--- config.mk ---
export PLATFORM = ihp-sg13g2
export DESIGN_NAME = stage_evaluator
export DESIGN_NICKNAME = d
export VERILOG_FILES = /design/src/rtl/haar_pkg.sv /design/src/rtl/sat_accumulator.sv /design/src/rtl/stage_evaluator.sv
export SDC_FILE = /design/constraint.sdc
export NUM_CORES = 1
export LEC_CHECK = 0
export BUFFER_PORTS_ARGS = -buffer_cell sg13g2_buf_2
export CAP_MARGIN = 20
export CORE_ASPECT_RATIO = 1.75
export CORE_MARGIN = 25
export CORE_UTILIZATION = 39
export CTS_CLUSTER_SIZE = 8
export DETAILED_ROUTE_END_ITERATION = 16
export MAX_ROUTING_LAYER = Metal4
export SETUP_SLACK_MARGIN = 0.5
export SYNTH_ARGS = -nofsm -noshare
export SYNTH_HDL_FRONTEND = slang
export SYNTH_SLANG_ARGS = --single-unit
--- constraint.sdc ---
create_clock -name clk -period 3.4 [get_ports clk]
set_input_delay 0.51 -clock clk [delete_from_list [all_inputs] [get_ports clk]]
set_output_delay 0.51 -clock clk [all_outputs]
set_load 0.02 [all_outputs]
--- src/rtl/haar_pkg.sv ---
`default_nettype none
// ============================================================================
// Module      : haar_pkg
// Description : Shared constants, FSM state encodings and the saturating-add
//               helper for the Haar cascade datapath.
// Revision    : 1.0 - initial release
// ============================================================================
package haar_pkg;

  localparam int DATA_W     = 16;
  localparam int ACC_W      = 24;
  localparam int NUM_STAGES = 25;
  localparam int STAGE_W    = 5;
  localparam int WC_W       = 9;

  // Stage-evaluator state encoding
  localparam logic [1:0] ST_IDLE    = 2'd0;
  localparam logic [1:0] ST_ACCUM   = 2'd1;
  localparam logic [1:0] ST_COMPARE = 2'd2;
  localparam logic [1:0] ST_DONE    = 2'd3;

  // Signed add clamped to the limits of a 'width'-bit two's complement value.
  // Operands arrive sign-extended to 64 bits so one helper serves every
  // accumulator width up to 62 bits without overflowing the raw sum.
  function automatic logic signed [63:0] sat_add(input logic signed [63:0] a,
                                                 input logic signed [63:0] b,
                                                 input int width);
    logic signed [63:0] sum;
    logic signed [63:0] hi;
    logic signed [63:0] lo;
    logic signed [63:0] res;
    sum = a + b;
    hi  = (64'sd1 <<< (width - 1)) - 64'sd1;
    lo  = -(64'sd1 <<< (width - 1));
    if (sum > hi) begin
      res = hi;
    end else if (sum < lo) begin
      res = lo;
    end else begin
      res = sum;
    end
    return res;
  endfunction

endpackage
`default_nettype wire

--- src/rtl/sat_accumulator.sv ---
`default_nettype none
// ============================================================================
// Module      : sat_accumulator
// Description : Signed saturating accumulate register with synchronous clear.
//               Clear has priority over accumulate.
// Revision    : 1.0 - initial release
// ============================================================================
module sat_accumulator #(
  parameter int WIDTH = 24,
  parameter int IN_W  = 16
) (
  input  logic                    clk,
  input  logic                    rst,
  input  logic                    clear,
  input  logic                    en,
  input  logic signed [IN_W-1:0]  addend,
  output logic signed [WIDTH-1:0] acc
);
  import haar_pkg::*;

  logic signed [63:0]      acc_ext;
  logic signed [63:0]      add_ext;
  logic signed [WIDTH-1:0] sum_sat;

  // Widen both operands so the clamp sees the true, unwrapped sum
  assign acc_ext = {{(64-WIDTH){acc[WIDTH-1]}}, acc};
  assign add_ext = {{(64-IN_W){addend[IN_W-1]}}, addend};
  assign sum_sat = WIDTH'(sat_add(acc_ext, add_ext, WIDTH));

  // Accumulator register: clear wins, otherwise add when enabled
  always_ff @(posedge clk or posedge rst) begin
    if (rst) begin
      acc <= '0;
    end else if (clear) begin
      acc <= '0;
    end else if (en) begin
      acc <= sum_sat;
    end
  end

endmodule
`default_nettype wire

--- src/rtl/stage_evaluator.sv ---
`default_nettype none
// ============================================================================
// Module      : stage_evaluator
// Description : Accumulates weak-classifier votes per cascade stage, compares
//               the stage sum against the stage threshold, walks the cascade
//               and reports a per-window face / no-face decision.
// Revision    : 1.0 - initial release
// ============================================================================
module stage_evaluator #(
  parameter int DATA_W     = haar_pkg::DATA_W,
  parameter int ACC_W      = haar_pkg::ACC_W,
  parameter int NUM_STAGES = haar_pkg::NUM_STAGES,
  parameter int STAGE_W    = haar_pkg::STAGE_W,
  parameter int WC_W       = haar_pkg::WC_W
) (
  input  logic               clk,
  input  logic               rst,
  input  logic               start,
  input  logic [DATA_W-1:0]  feature_value,
  input  logic               fvalue_valid,
  input  logic [WC_W-1:0]    stage_wc_count,
  input  logic [DATA_W-1:0]  stage_threshold,
  output logic [STAGE_W-1:0] stage_idx,
  output logic [WC_W-1:0]    wc_idx,
  output logic               op_done,
  output logic               busy,
  output logic               window_done,
  output logic               face_detected
);
  import haar_pkg::*;

  logic [1:0]              state;
  logic signed [ACC_W-1:0] acc;
  logic signed [ACC_W-1:0] thr_ext;
  logic                    stage_pass;
  logic                    last_stage;
  logic                    last_vote;
  logic                    empty_stage;
  logic                    vote_en;
  logic                    acc_clear;

  assign thr_ext     = {{(ACC_W-DATA_W){stage_threshold[DATA_W-1]}}, stage_threshold};
  assign stage_pass  = (acc >= thr_ext);
  assign last_stage  = (stage_idx == STAGE_W'(NUM_STAGES - 1));
  assign empty_stage = (stage_wc_count == '0);
  assign last_vote   = (wc_idx == (stage_wc_count - 1'b1));

  // A vote is consumed only in ACCUM; an empty stage consumes nothing
  assign vote_en   = (state == ST_ACCUM) && fvalue_valid && !empty_stage;
  // Fresh sum at window start and whenever a non-final stage passes
  assign acc_clear = ((state == ST_IDLE) && start) ||
                     ((state == ST_COMPARE) && stage_pass && !last_stage);

  assign busy        = (state == ST_ACCUM) || (state == ST_COMPARE);
  assign window_done = (state == ST_DONE);

  sat_accumulator #(
    .WIDTH (ACC_W),
    .IN_W  (DATA_W)
  ) u_acc (
    .clk    (clk),
    .rst    (rst),
    .clear  (acc_clear),
    .en     (vote_en),
    .addend (feature_value),
    .acc    (acc)
  );

  // Cascade sequencer: stage/vote counters, handshake and decision
  always_ff @(posedge clk or posedge rst) begin
    if (rst) begin
      state         <= ST_IDLE;
      stage_idx     <= '0;
      wc_idx        <= '0;
      op_done       <= 1'b1;
      face_detected <= 1'b0;
    end else begin
      case (state)
        ST_IDLE: begin
          op_done <= 1'b1;
          if (start) begin
            stage_idx     <= '0;
            wc_idx        <= '0;
            face_detected <= 1'b0;
            op_done       <= 1'b0;
            state         <= ST_ACCUM;
          end
        end
        ST_ACCUM: begin
          if (empty_stage) begin
            op_done <= 1'b1;
            state   <= ST_COMPARE;
          end else if (fvalue_valid) begin
            wc_idx <= wc_idx + 1'b1;
            if (last_vote) begin
              op_done <= 1'b1;
              state   <= ST_COMPARE;
            end
          end
        end
        ST_COMPARE: begin
          if (stage_pass && !last_stage) begin
            stage_idx <= stage_idx + 1'b1;
            wc_idx    <= '0;
            op_done   <= 1'b0;
            state     <= ST_ACCUM;
          end else begin
            // Final stage passed, or early reject on any stage
            face_detected <= stage_pass;
            state         <= ST_DONE;
          end
        end
        ST_DONE: begin
          op_done <= 1'b1;
          state   <= ST_IDLE;
        end
        default: begin
          state <= ST_IDLE;
        end
      endcase
    end
  end

endmodule
`default_nettype wire

==> results of run 1 <==
[per-layer routing]
layer	wire length, µm	global-route usage [%]	vias up
Metal5	0	-	-
Metal4	847	0.441	0
Metal3	5990	8.35	121
Metal2	8220	17.0	1654
Metal1	-	-	1907
[placed cells by master (no fill, tap or decap), drive strengths merged]
cell type	instances
mux2	7
a21oi	42
nor2	42
nand2	44
o21ai	42
nor3	9
nand3b	3
nand2b	14
a21o	9
buf	93
or4	2
or3	9
and3	7
or2	10
and2	14
xnor2	28
and4	1
a221oi	13
nor4	13
xor2	17
dfrbpq	42
nor2b	18
inv	46
nand3	25
nand4	13
a22oi	11
[power by group through the flow]
stage	registers [mW]	clock network, mW	logic (mW)
after floorplan	0.948	0	0.855
after global placement	1.03	0	0.918
after detailed placement	1.03	0	0.941
after CTS	1.03	0.343	0.942
after global routing	1.05	0.366	1.06
final	1.03	0.337	0.943
[path summary, 6_finish.rpt]
| path | cells past startpoint | slack [ns] | endpoint |
|---|---|---|---|
| worst max register to register | 11 | 0.85 | u_acc.acc[6]$_DFFE_PP0P_ |
| min in group asynchronous | 2 | 0.65 | u_acc.acc[0]$_DFFE_PP0P_ |
| worst min register to register | 2 | 0.30 | op_done$_DFFE_PP1P_ |
| max in group asynchronous | 5 | 2.03 | u_acc.acc[10]$_DFFE_PP0P_ |
| worst min-delay path | 2 | 0.30 | op_done$_DFFE_PP1P_ |
| worst max-delay path | 11 | 0.85 | u_acc.acc[6]$_DFFE_PP0P_ |
[Yosys cell counts (all sizes together)]
| cell | count | area [µm²] |
|---|---|---|
| nand2 | 44 | 327 |
| a21oi | 42 | 414 |
| dfrbpq | 42 | 2060 |
| nor2 | 42 | 312 |
| o21ai | 42 | 381 |
| buf | 40 | 510 |
| inv | 40 | 220 |
| xnor2 | 28 | 406 |
| nand3 | 25 | 227 |
| nor2b | 18 | 167 |
| xor2 | 17 | 247 |
| and2 | 14 | 127 |
| nand2b | 14 | 127 |
| a221oi | 13 | 189 |
| nand4 | 13 | 142 |
| nor4 | 13 | 163 |
| a22oi | 11 | 119 |
| or2 | 10 | 96.2 |
| a21o | 9 | 114 |
| nor3 | 9 | 88.9 |
| or3 | 9 | 114 |
| and3 | 7 | 88.9 |
| mux2 | 7 | 127 |
| nand3b | 3 | 38.1 |
| or4 | 2 | 29.0 |
| and4 | 1 | 14.5 |
[flip-flops by register name (all words and copies together), names as in the netlist]
register / cells
u_acc.acc: 24
wc_idx: 9
stage_idx: 5
state: 2
face_detected: 1
op_done: 1
[layout make-up]
class	instances	area (µm²)
clock buffer	9	212
clock inverter	6	32.7
fill	1099	9600
inverter	40	220
multi-input combinational	393	4060
sequential	42	2060
timing repair buffer	84	724
[per-stage QoR]
step | setup WS (ns) | utilization [%] | hold WS [ns]
3_5_place_dp | 0.525 | 41.7 | 0.296
4_1_cts | 0.718 | 43.1 | 0.306
3_3_place_gp | 0.575 | 41.7 | 0.294
5_1_grt | 0.572 | 43.2 | 0.353
2_1_floorplan | 1.16 | - | 0.303
6_report | 0.855 | 43.2 | 0.302
[critical path, delay by kind of cell (launching register included)]
| kind | cells | cell delay, ns |
|---|---|---|
| AOI/OAI and AO/OA | 4 | 0.53 |
| buffers and inverters | 1 | 0.23 |
| DFF | 1 | 0.25 |
| and+or+nand+nor | 6 | 1.40 |
[cell families (layout without fill, tap and decap cells)]
kind of cell,count (synthesis),after routing,synth area share [%]
AO/OA/AOI/OAI,117,117,17.8
XOR/XNOR,45,45,9.54
buffers and inverters,80,139,10.7
flip-flops,42,42,30.1
multiplexers,7,7,1.86
AND/OR/NAND/NOR,224,224,30.1
==> flow_summary.ini, run 1 <==
[final_layout]
drive_above_1_share_pct = 15.7
final_nets = 615
antenna_cells = 0
finalNonFillerCells = 574
final_cell_area_um2 = 7300
syn2layout_area_growth_pct = 6.71

[clocking]
cts_buffer_depth = 2
h-tree-depth = 3
clkTransAtPathRegs_ns = 0.03
root_buffer = buf_8
post_cts.repair.setup_buffers = 0
cts_sinks = 42
cts_resized = 0
cts_buffers = 9
cts_tree = done
hold_buffers = 0
clkLatencyLatePin_ns = 0.18

[timing]
finalSetupTns_ns = 0
hold_viol = 0
grt_setup_unrepaired = false
drv_fanout = 0
finalClockSkew_ns = 0.00555
relSlewSlack_pct = 82.4
finalCriticalPeriod_ns = 2.55
worst_slew_pin_slew_ns = 0.441
drv_slew = 0
setup_viol = 0
timing.final.crit_share_pct = 74.9
max_freq_mhz = 393

[worst_setup_path]
reg2reg_from = u_acc.acc[19]$_DFFE_PP0P_
setup.worst_path.start_class = flip-flop
worstSetupEndpointType = flip-flop
worstPathArrival_ns = 2.58
cp_max_fo = 8
crit_type = reg -> reg
crit_chain = nor4_1 > nand3_1 > a221oi_1 > o21ai_1 > nor4_1 > nor4_2 > or2_1 > nor2_2 > buf_1 > a21oi_1 > o21ai_1
slowest_stage = nor4_1
crit_required_ns = 3.44
slowest_delay_ns = 0.41
startpoint = u_acc.acc[19]$_DFFE_PP0P_

[die]
coreArea_um2 = 16900
ios = 63
die_h_um = 225
rows = 45
die-area_um2 = 33800
n_tap_cell = 0
start_util_pct = 40.5
die_x_um = 150

[power]
comb_power_share_pct = 40.9
p_sw_uw = 837
total_power_mw = 2.31
pwr-share-clk_pct = 14.6
p_leak_nw = 622
switching_share_pct = 36.3
pwr-share-seq_pct = 44.5
powerDensity_nw_per_um2 = 316
p_int_mw = 1.47
ir_drop_v = 0.00280

[synthesis]
synth.distinct_cells = 37
syn-cell-area_um2 = 6850
seq_area_frac_synth_pct = 30.1
ys_ff_latch = 42
post_synth.cell_area_avg_um2 = 13.3
ys_warn_count = 1
synthCells = 515
synth_nets = 560

[detailed_routing]
wl_um = 15100
dr.first_iter.drc_count = 293
firstDrtPassIters = 4
num_vias = 3682
wl_per_cell_um = 26.2
drcViolationCount = 0
ant_nets = 0
via_per_inst = 6.41

[worst_hold_path]
min_from = op_done$_DFFE_PP1P_
worstHoldPathType = reg -> reg

[placed_design]
placed_cell_area_um2 = 7050
place_hpwl_um = 12200
gp_congestion = 0.699
portBuffers = 62
dp.cells = 557

[flow_run]
cap_violations = 0

[global_route]
antenna_found_initial = 0
grt_pass1_vias = 3593
overflow = 0
gr-usage-all-layers_pct = 8.58
grt_max_degree = 9
grt_pass1_wl_um = 23600

[status]
outcome = finished, final reports clean
(Power assumes the default switching activity.)
==> run 2, diff against run 1 <==
==> constraint.sdc (replaced) <==
create_clock -name clk -period 2.52 [get_ports clk]
set_input_delay 0.378 -clock clk [delete_from_list [all_inputs] [get_ports clk]]
set_output_delay 0.378 -clock clk [all_outputs]
set_load 0.02 [all_outputs]
==> run 2 against run 1 <==
  * Global-route usage about the same
  * Core utilization grew 3.4 points
  * Non-clock buffer count up 44
  * Highest routed layer unchanged
==> flow_summary.ini, run 2 (synthesis gave the netlist of run 1 again) <==
[clocking]
cts_tree = done
cts_buffers = 9
clkTransAtPathRegs_ns = 0.03
clkLatencyLatePin_ns = 0.18
root_buffer = buf_8
cts_buffer_depth = 2
cts_sinks = 42
h-tree-depth = 3

[placed_design]
portBuffers = 62
gp_congestion = 0.678
dp.cells = 570
place_hpwl_um = 12600

[worst_setup_path]
worstSetupEndpointType = flip-flop
slowest_delay_ns = 0.22
startpoint = feature_value[0]
setup.worst_path.start_class = input pin
worst-path-buf-inv = 2
cp_max_fo = 5
worstPathArrival_ns = 1.98
crit_type = in -> reg
crit_required_ns = 2.57
crit_chain = buf_16 > nand3_1 > a221oi_1 > o21ai_1 > buf_1 > a22oi_1 > a21o_1 > nand4_1 > nand4_1 > xnor2_1 > or3_1 > nand4_1
slowest_stage = a221oi_1
r2r_cells = 11
rrSetupSlack_ns = 0.61
crit_cells = 12
reg2reg_from = u_acc.acc[2]$_DFFE_PP0P_
cp_common_cell = nand4_1
path_delay_family = compound AO/OA/AOI/OAI gates

[die]
n_tap_cell = 0
rows = 45
coreArea_um2 = 16900
die-area_um2 = 33800
die_h_um = 225
ios = 63
die_x_um = 150
start_util_pct = 40.5

[timing]
max_freq_mhz = 517
finalClockSkew_ns = 0.00530
finalSetupTns_ns = 0
finalCriticalPeriod_ns = 1.94
drv_fanout = 0
drv_slew = 0
setup_viol = 0
timing.final.crit_share_pct = 76.8
grt_setup_unrepaired = true
worst_slew_pin_slew_ns = 0.466
relSlewSlack_pct = 81.4
hold_viol = 0

[worst_hold_path]
min_from = op_done$_DFFE_PP1P_
worstHoldPathType = reg -> reg
hold_depth = 2

[status]
outcome = finished, final reports clean

[power]
p_leak_nw = 594
total_power_mw = 3.34
ir_drop_v = 0.00760
powerDensity_nw_per_um2 = 424

[global_route]
grt_max_degree = 9
grt_pass1_vias = 3584
antenna_found_initial = 0
gr-usage-all-layers_pct = 8.62
grt_pass1_wl_um = 23700
overflow = 0

[final_layout]
largest_register_ffs = 24
drive_above_1_share_pct = 20.9
top_regs = u_acc.acc: 24 flops, wc_idx: 9 flops, stage_idx: 5 flops
ff_latch_area_um2 = 2070
final_cell_mix = buf_2 (70), buf_1 (49), inv_1 (45)
largest-register = u_acc.acc
fillers = 1078
syn2layout_area_growth_pct = 15.2
multi_input_area_um2 = 4170
antenna_cells = 0
finalNonFillerCells = 618
final_common_cell = buf_2
final_nets = 659

[flow_run]
cap_violations = 0

[detailed_routing]
drcViolationCount = 0
num_vias = 3890
dr.first_iter.drc_count = 261
firstDrtPassIters = 5
wl_metal4_um = 1180
wl_um = 15900
via_per_inst = 6.29
drt-metal2-wl_um = 8570
metal3_length_um = 6140
ant_nets = 0
wl_per_cell_um = 25.7
==> run 2: changes by cell type in the layout (fill, tap and decap cells not counted), sizes merged <==
cell and delta:
buf +44
==> run 2: area by class of cell <==
class                   instances  area share (%)
multi-input cells             393            52.9
flip-flops and latches         42            26.2
repair buffers                128            15.0
inverters                      40            2.78
clock buffers                   9            2.69
clock inverters                 6           0.414
==> run 2: routing by layer <==
layer	GRT usage (%)	share of wire, %	vias to the layer above
Metal3	8.20	39	149
Metal1	-	-	1995
Metal4	0.735	7.4	0
Metal2	17.0	54	1746
Metal5	-	0	-
==> run 2: worst paths after layout <==
kind | end
worst max-delay path | u_acc.acc[10]$_DFFE_PP0P_
worst min-delay path | op_done$_DFFE_PP1P_
worst max register to register | u_acc.acc[10]$_DFFE_PP0P_
worst min register to register | op_done$_DFFE_PP1P_
max in group asynchronous | u_acc.acc[10]$_DFFE_PP0P_
min in group asynchronous | u_acc.acc[0]$_DFFE_PP0P_
==> run 2: stage by stage <==
stage               area (µm²)  worst slack [ns]  util (%)  hold WS, ns
finish                    7890             0.585      46.7        0.303
floorplan                 6850             0.413         -        0.303
CTS                       7500             0.501      44.4        0.312
detailed placement        7150            0.0905      42.3        0.302
global route              7890             0.463      46.7        0.328
global placement          7150             0.101      42.3        0.294
==> run 2: power by group <==
group | internal [mW] | switching (mW) | total, mW
clock | 0.269 | 0.187 | 0.457
combinational | 0.657 | 0.837 | 1.49
sequential | 1.20 | 0.189 | 1.39
==> run 2: worst reg2reg max path, delay by kind of cell, from the launching register on <==
family,cells,stage delay (ns)
DFF,1,0.25
AOI/OAI and AO/OA,5,0.83
xor gates and xnor gates,1,0.11
and+or+nand+nor,4,0.45
buffers and inverters,1,0.14
==> run 2: repair_timing <==
action                                 4_1_cts  5_1_grt
setup endpoints to repair                   37       34
endpoints found under the hold margin        0        0
gates resized for setup                     10       32
setup buffers                                7       26
hold buffers                                 0        0
pin swaps                                    8       27
==> run 3, diff against run 2 <==
--- a/config.mk
+++ b/config.mk
@@ -5,6 +5,7 @@
 export SDC_FILE = /design/constraint.sdc
 export NUM_CORES = 1
 export LEC_CHECK = 0
+export ABC_AREA = 1
 export BUFFER_PORTS_ARGS = -buffer_cell sg13g2_buf_2
 export CAP_MARGIN = 20
 export CORE_ASPECT_RATIO = 1.75
==> constraint.sdc (replaced) <==
create_clock -name clk -period 2 [get_ports clk]
set_input_delay 0.3 -clock clk [delete_from_list [all_inputs] [get_ports clk]]
set_output_delay 0.3 -clock clk [all_outputs]
set_load 0.02 [all_outputs]
==> run 3 against run 2 <==
  * The run now ends with negative setup slack unresolved
  * Synthesized area decreased by 6.3%
  * Synthesized cell count is 7.0% higher
  * Via count grew 13%
  * Clock skew decreased by 0.0011 ns
  * Non-clock buffer count increased by 117
  * Design area increased by 18%
  * First-iteration DRC count decreased by 7.7%
  * Sequential share of layout area is 4.1 points lower
  * Critical path type is now reg -> reg
  * Critical endpoint is now u_acc.acc[9]$_DFFE_PP0P_
==> flow_summary.ini, run 3 <==
[synthesis]
ys_warn_count = 1
ys.flop_type = dfrbpq_1
synth.most_common_cell = nand2_1
synthTopCellsByCount = nand2_1 (128), inv_1 (88), dfrbpq_1 (42)
synth_area_leaders = dfrbpq_1 (32%), nand2_1 (14%), inv_1 (7.5%), xnor2_1 (6.1%), o21ai_1 (5.5%)
synth_top_area_share_pct = 32.1
synth.distinct_cells = 27
yosys.area.top_type = dfrbpq_1
seq_area_frac_synth_pct = 32.1
syn-cell-area_um2 = 6410
ys_ff_latch = 42
synth_nets = 596
synthCells = 551
post_synth.cell_area_avg_um2 = 11.6

[die]
coreArea_um2 = 16000
start_util_pct = 40.0
ios = 63
die_x_um = 147
die-area_um2 = 32300
die_h_um = 220
rows = 44
n_tap_cell = 0

[worst_setup_path]
worstPathArrival_ns = 2.36
cp_max_fo = 2
crit_path_end = u_acc.acc[9]$_DFFE_PP0P_
slowest_stage = dfrbpq_1
startpoint = u_acc.acc[0]$_DFFE_PP0P_
cp_common_cell = buf_1
rrSetupSlack_ns = -0.31
r2r_end = u_acc.acc[9]$_DFFE_PP0P_
worstSetupEndpointType = flip-flop
crit_required_ns = 2.05
setup.worst_path.start_class = flip-flop
reg2reg_from = u_acc.acc[0]$_DFFE_PP0P_
slowest_delay_ns = 0.19
crit_type = reg -> reg
r2r_cells = 27

[status]
outcome = complete, but fails checks
violations = negative setup slack

[clocking]
clkLatencyLatePin_ns = 0.18
cts_buffers = 9
h-tree-depth = 3
hold_buffers = 0
cts_tree = done
cts_sinks = 42
cts_buffer_depth = 2
root_buffer = buf_8
clkTransAtPathRegs_ns = 0.03

[power]
total_power_mw = 5.14
pwr-share-seq_pct = 33.3
p_leak_nw = 481
ir_drop_v = 0.00791
powerDensity_nw_per_um2 = 553
comb_power_share_pct = 55.6
switching_share_pct = 36.0
p_sw_mw = 1.85
pwr-share-clk_pct = 11.1
p_int_mw = 3.29

[global_route]
gr-usage-all-layers_pct = 9.68
overflow = 0
antenna_found_initial = 0
grt_max_degree = 9
grt_pass1_wl_um = 25600
grt_pass1_vias = 4187

[timing]
timing.final.crit_share_pct = 116
worst_slew_pin_slew_ns = 0.234
max_freq_mhz = 432
setup_viol = 35
finalHoldWorstSlack_ns = 0.297
grt_setup_unrepaired = true
finalClockSkew_ns = 0.00418
finalCriticalPeriod_ns = 2.31
relSlewSlack_pct = 90.7
drv_fanout = 0
drv_slew = 0
layout_setup_ws_ns = -0.313
hold_viol = 0

[detailed_routing]
dr.first_iter.drc_count = 241
num_vias = 4377
firstDrtPassIters = 5
ant_nets = 0
via_per_inst = 5.50
wl_per_cell_um = 21.0
wl_um = 16700
drcViolationCount = 0

[final_layout]
final_nets = 837
finalNonFillerCells = 796
syn2layout_area_growth_pct = 45.2
fillers = 930
largest_register_ffs = 24
top_regs = u_acc.acc: 24 flops, wc_idx: 9 flops, stage_idx: 5 flops
antenna_cells = 0
final_cell_mix = buf_1 (127), buf_2 (95), nand2_1 (89)
largest-register = u_acc.acc
final_common_cell = buf_1
drive_above_1_share_pct = 28.4

[worst_hold_path]
worstHoldPathType = reg -> reg
hold_depth = 2

[placed_design]
dp.cells = 671
place_hpwl_um = 11800
portBuffers = 62
gp_congestion = 0.625

[flow_run]
cap_violations = 0
## run 3: cell types whose count changed after synthesis, moves of 10 or more
cell      before  now
nand2_1       42  128
nand2_2        2   17
inv_1         39   88
and2_1        14    4
a221oi_1      13    2
## run 3: area by class of cell
cell class              instances  area (µm²)  area share (%)
clock inverters                 6        32.7           0.351
inverters                      88         510            5.48
repair buffers                245        2470            26.5
multi-input cells             406        4020            43.2
flip-flops and latches         42        2060            22.1
clock buffers                   9         212            2.28
## run 3: power groups by stage
stage | clock network, mW | logic [mW] | registers (mW)
global route | 0.613 | 3.13 | 1.74
detailed placement | 0 | 2.04 | 1.71
floorplan | 0 | 1.52 | 1.68
global placement | 0 | 2.00 | 1.71
CTS | 0.585 | 2.53 | 1.71
finish | 0.571 | 2.86 | 1.71
## run 3: how the worst min path moves through the flow
stage,start,to,slack [ns]
2_1_floorplan,op_done$_DFFE_PP1P_,op_done$_DFFE_PP1P_,0.28
3_3_place_gp,face_detected$_DFFE_PP0P_,face_detected$_DFFE_PP0P_,0.29
3_5_place_dp,face_detected$_DFFE_PP0P_,face_detected$_DFFE_PP0P_,0.29
4_1_cts,face_detected$_DFFE_PP0P_,face_detected$_DFFE_PP0P_,0.30
5_1_grt,face_detected$_DFFE_PP0P_,face_detected$_DFFE_PP0P_,0.32
6_report,face_detected$_DFFE_PP0P_,face_detected$_DFFE_PP0P_,0.30
## run 3: cells by family after synthesis
group / count (synthesis) / synth area share, %
simple gates: 277 / 35.6
buf+inv: 103 / 10.0
compound gates: 88 / 13.0
flops: 42 / 32.1
xor+xnor: 41 / 9.28
## run 3: worst max-delay path: cells and delay by family (launching register included)
family / cells / cell delay [ns]
simple gates: 10 / 0.65
compound gates: 3 / 0.32
flops: 1 / 0.19
xor+xnor: 1 / 0.10
buf+inv: 13 / 0.94
## run 3: routing by layer
metal	vias up	global-route usage [%]	routed length, µm
Metal1	2274	-	-
Metal4	0	0.997	1430
Metal5	-	-	0
Metal3	181	8.16	5380
Metal2	1922	20.4	9900
## run 3: metrics by stage
| step | util [%] | setup WS [ns] | setup TNS [ns] | cell area (µm²) |
|---|---|---|---|---|
| after floorplan | - | -0.0576 | -1.03 | 6620 |
| after global placement | 47.3 | -0.313 | -5.95 | 7590 |
| after detailed placement | 47.3 | -0.344 | -7.69 | 7590 |
| after CTS | 56.0 | -0.133 | -3.15 | 8980 |
| after global routing | 58.0 | -0.469 | -11.76 | 9310 |
| final | 58.0 | -0.313 | -4.11 | 9310 |
## run 3: repair_timing
item	CTS	global route
pin swaps	21	14
setup buffers	101	9
setup endpoints to repair	42	42
resized for setup	62	60
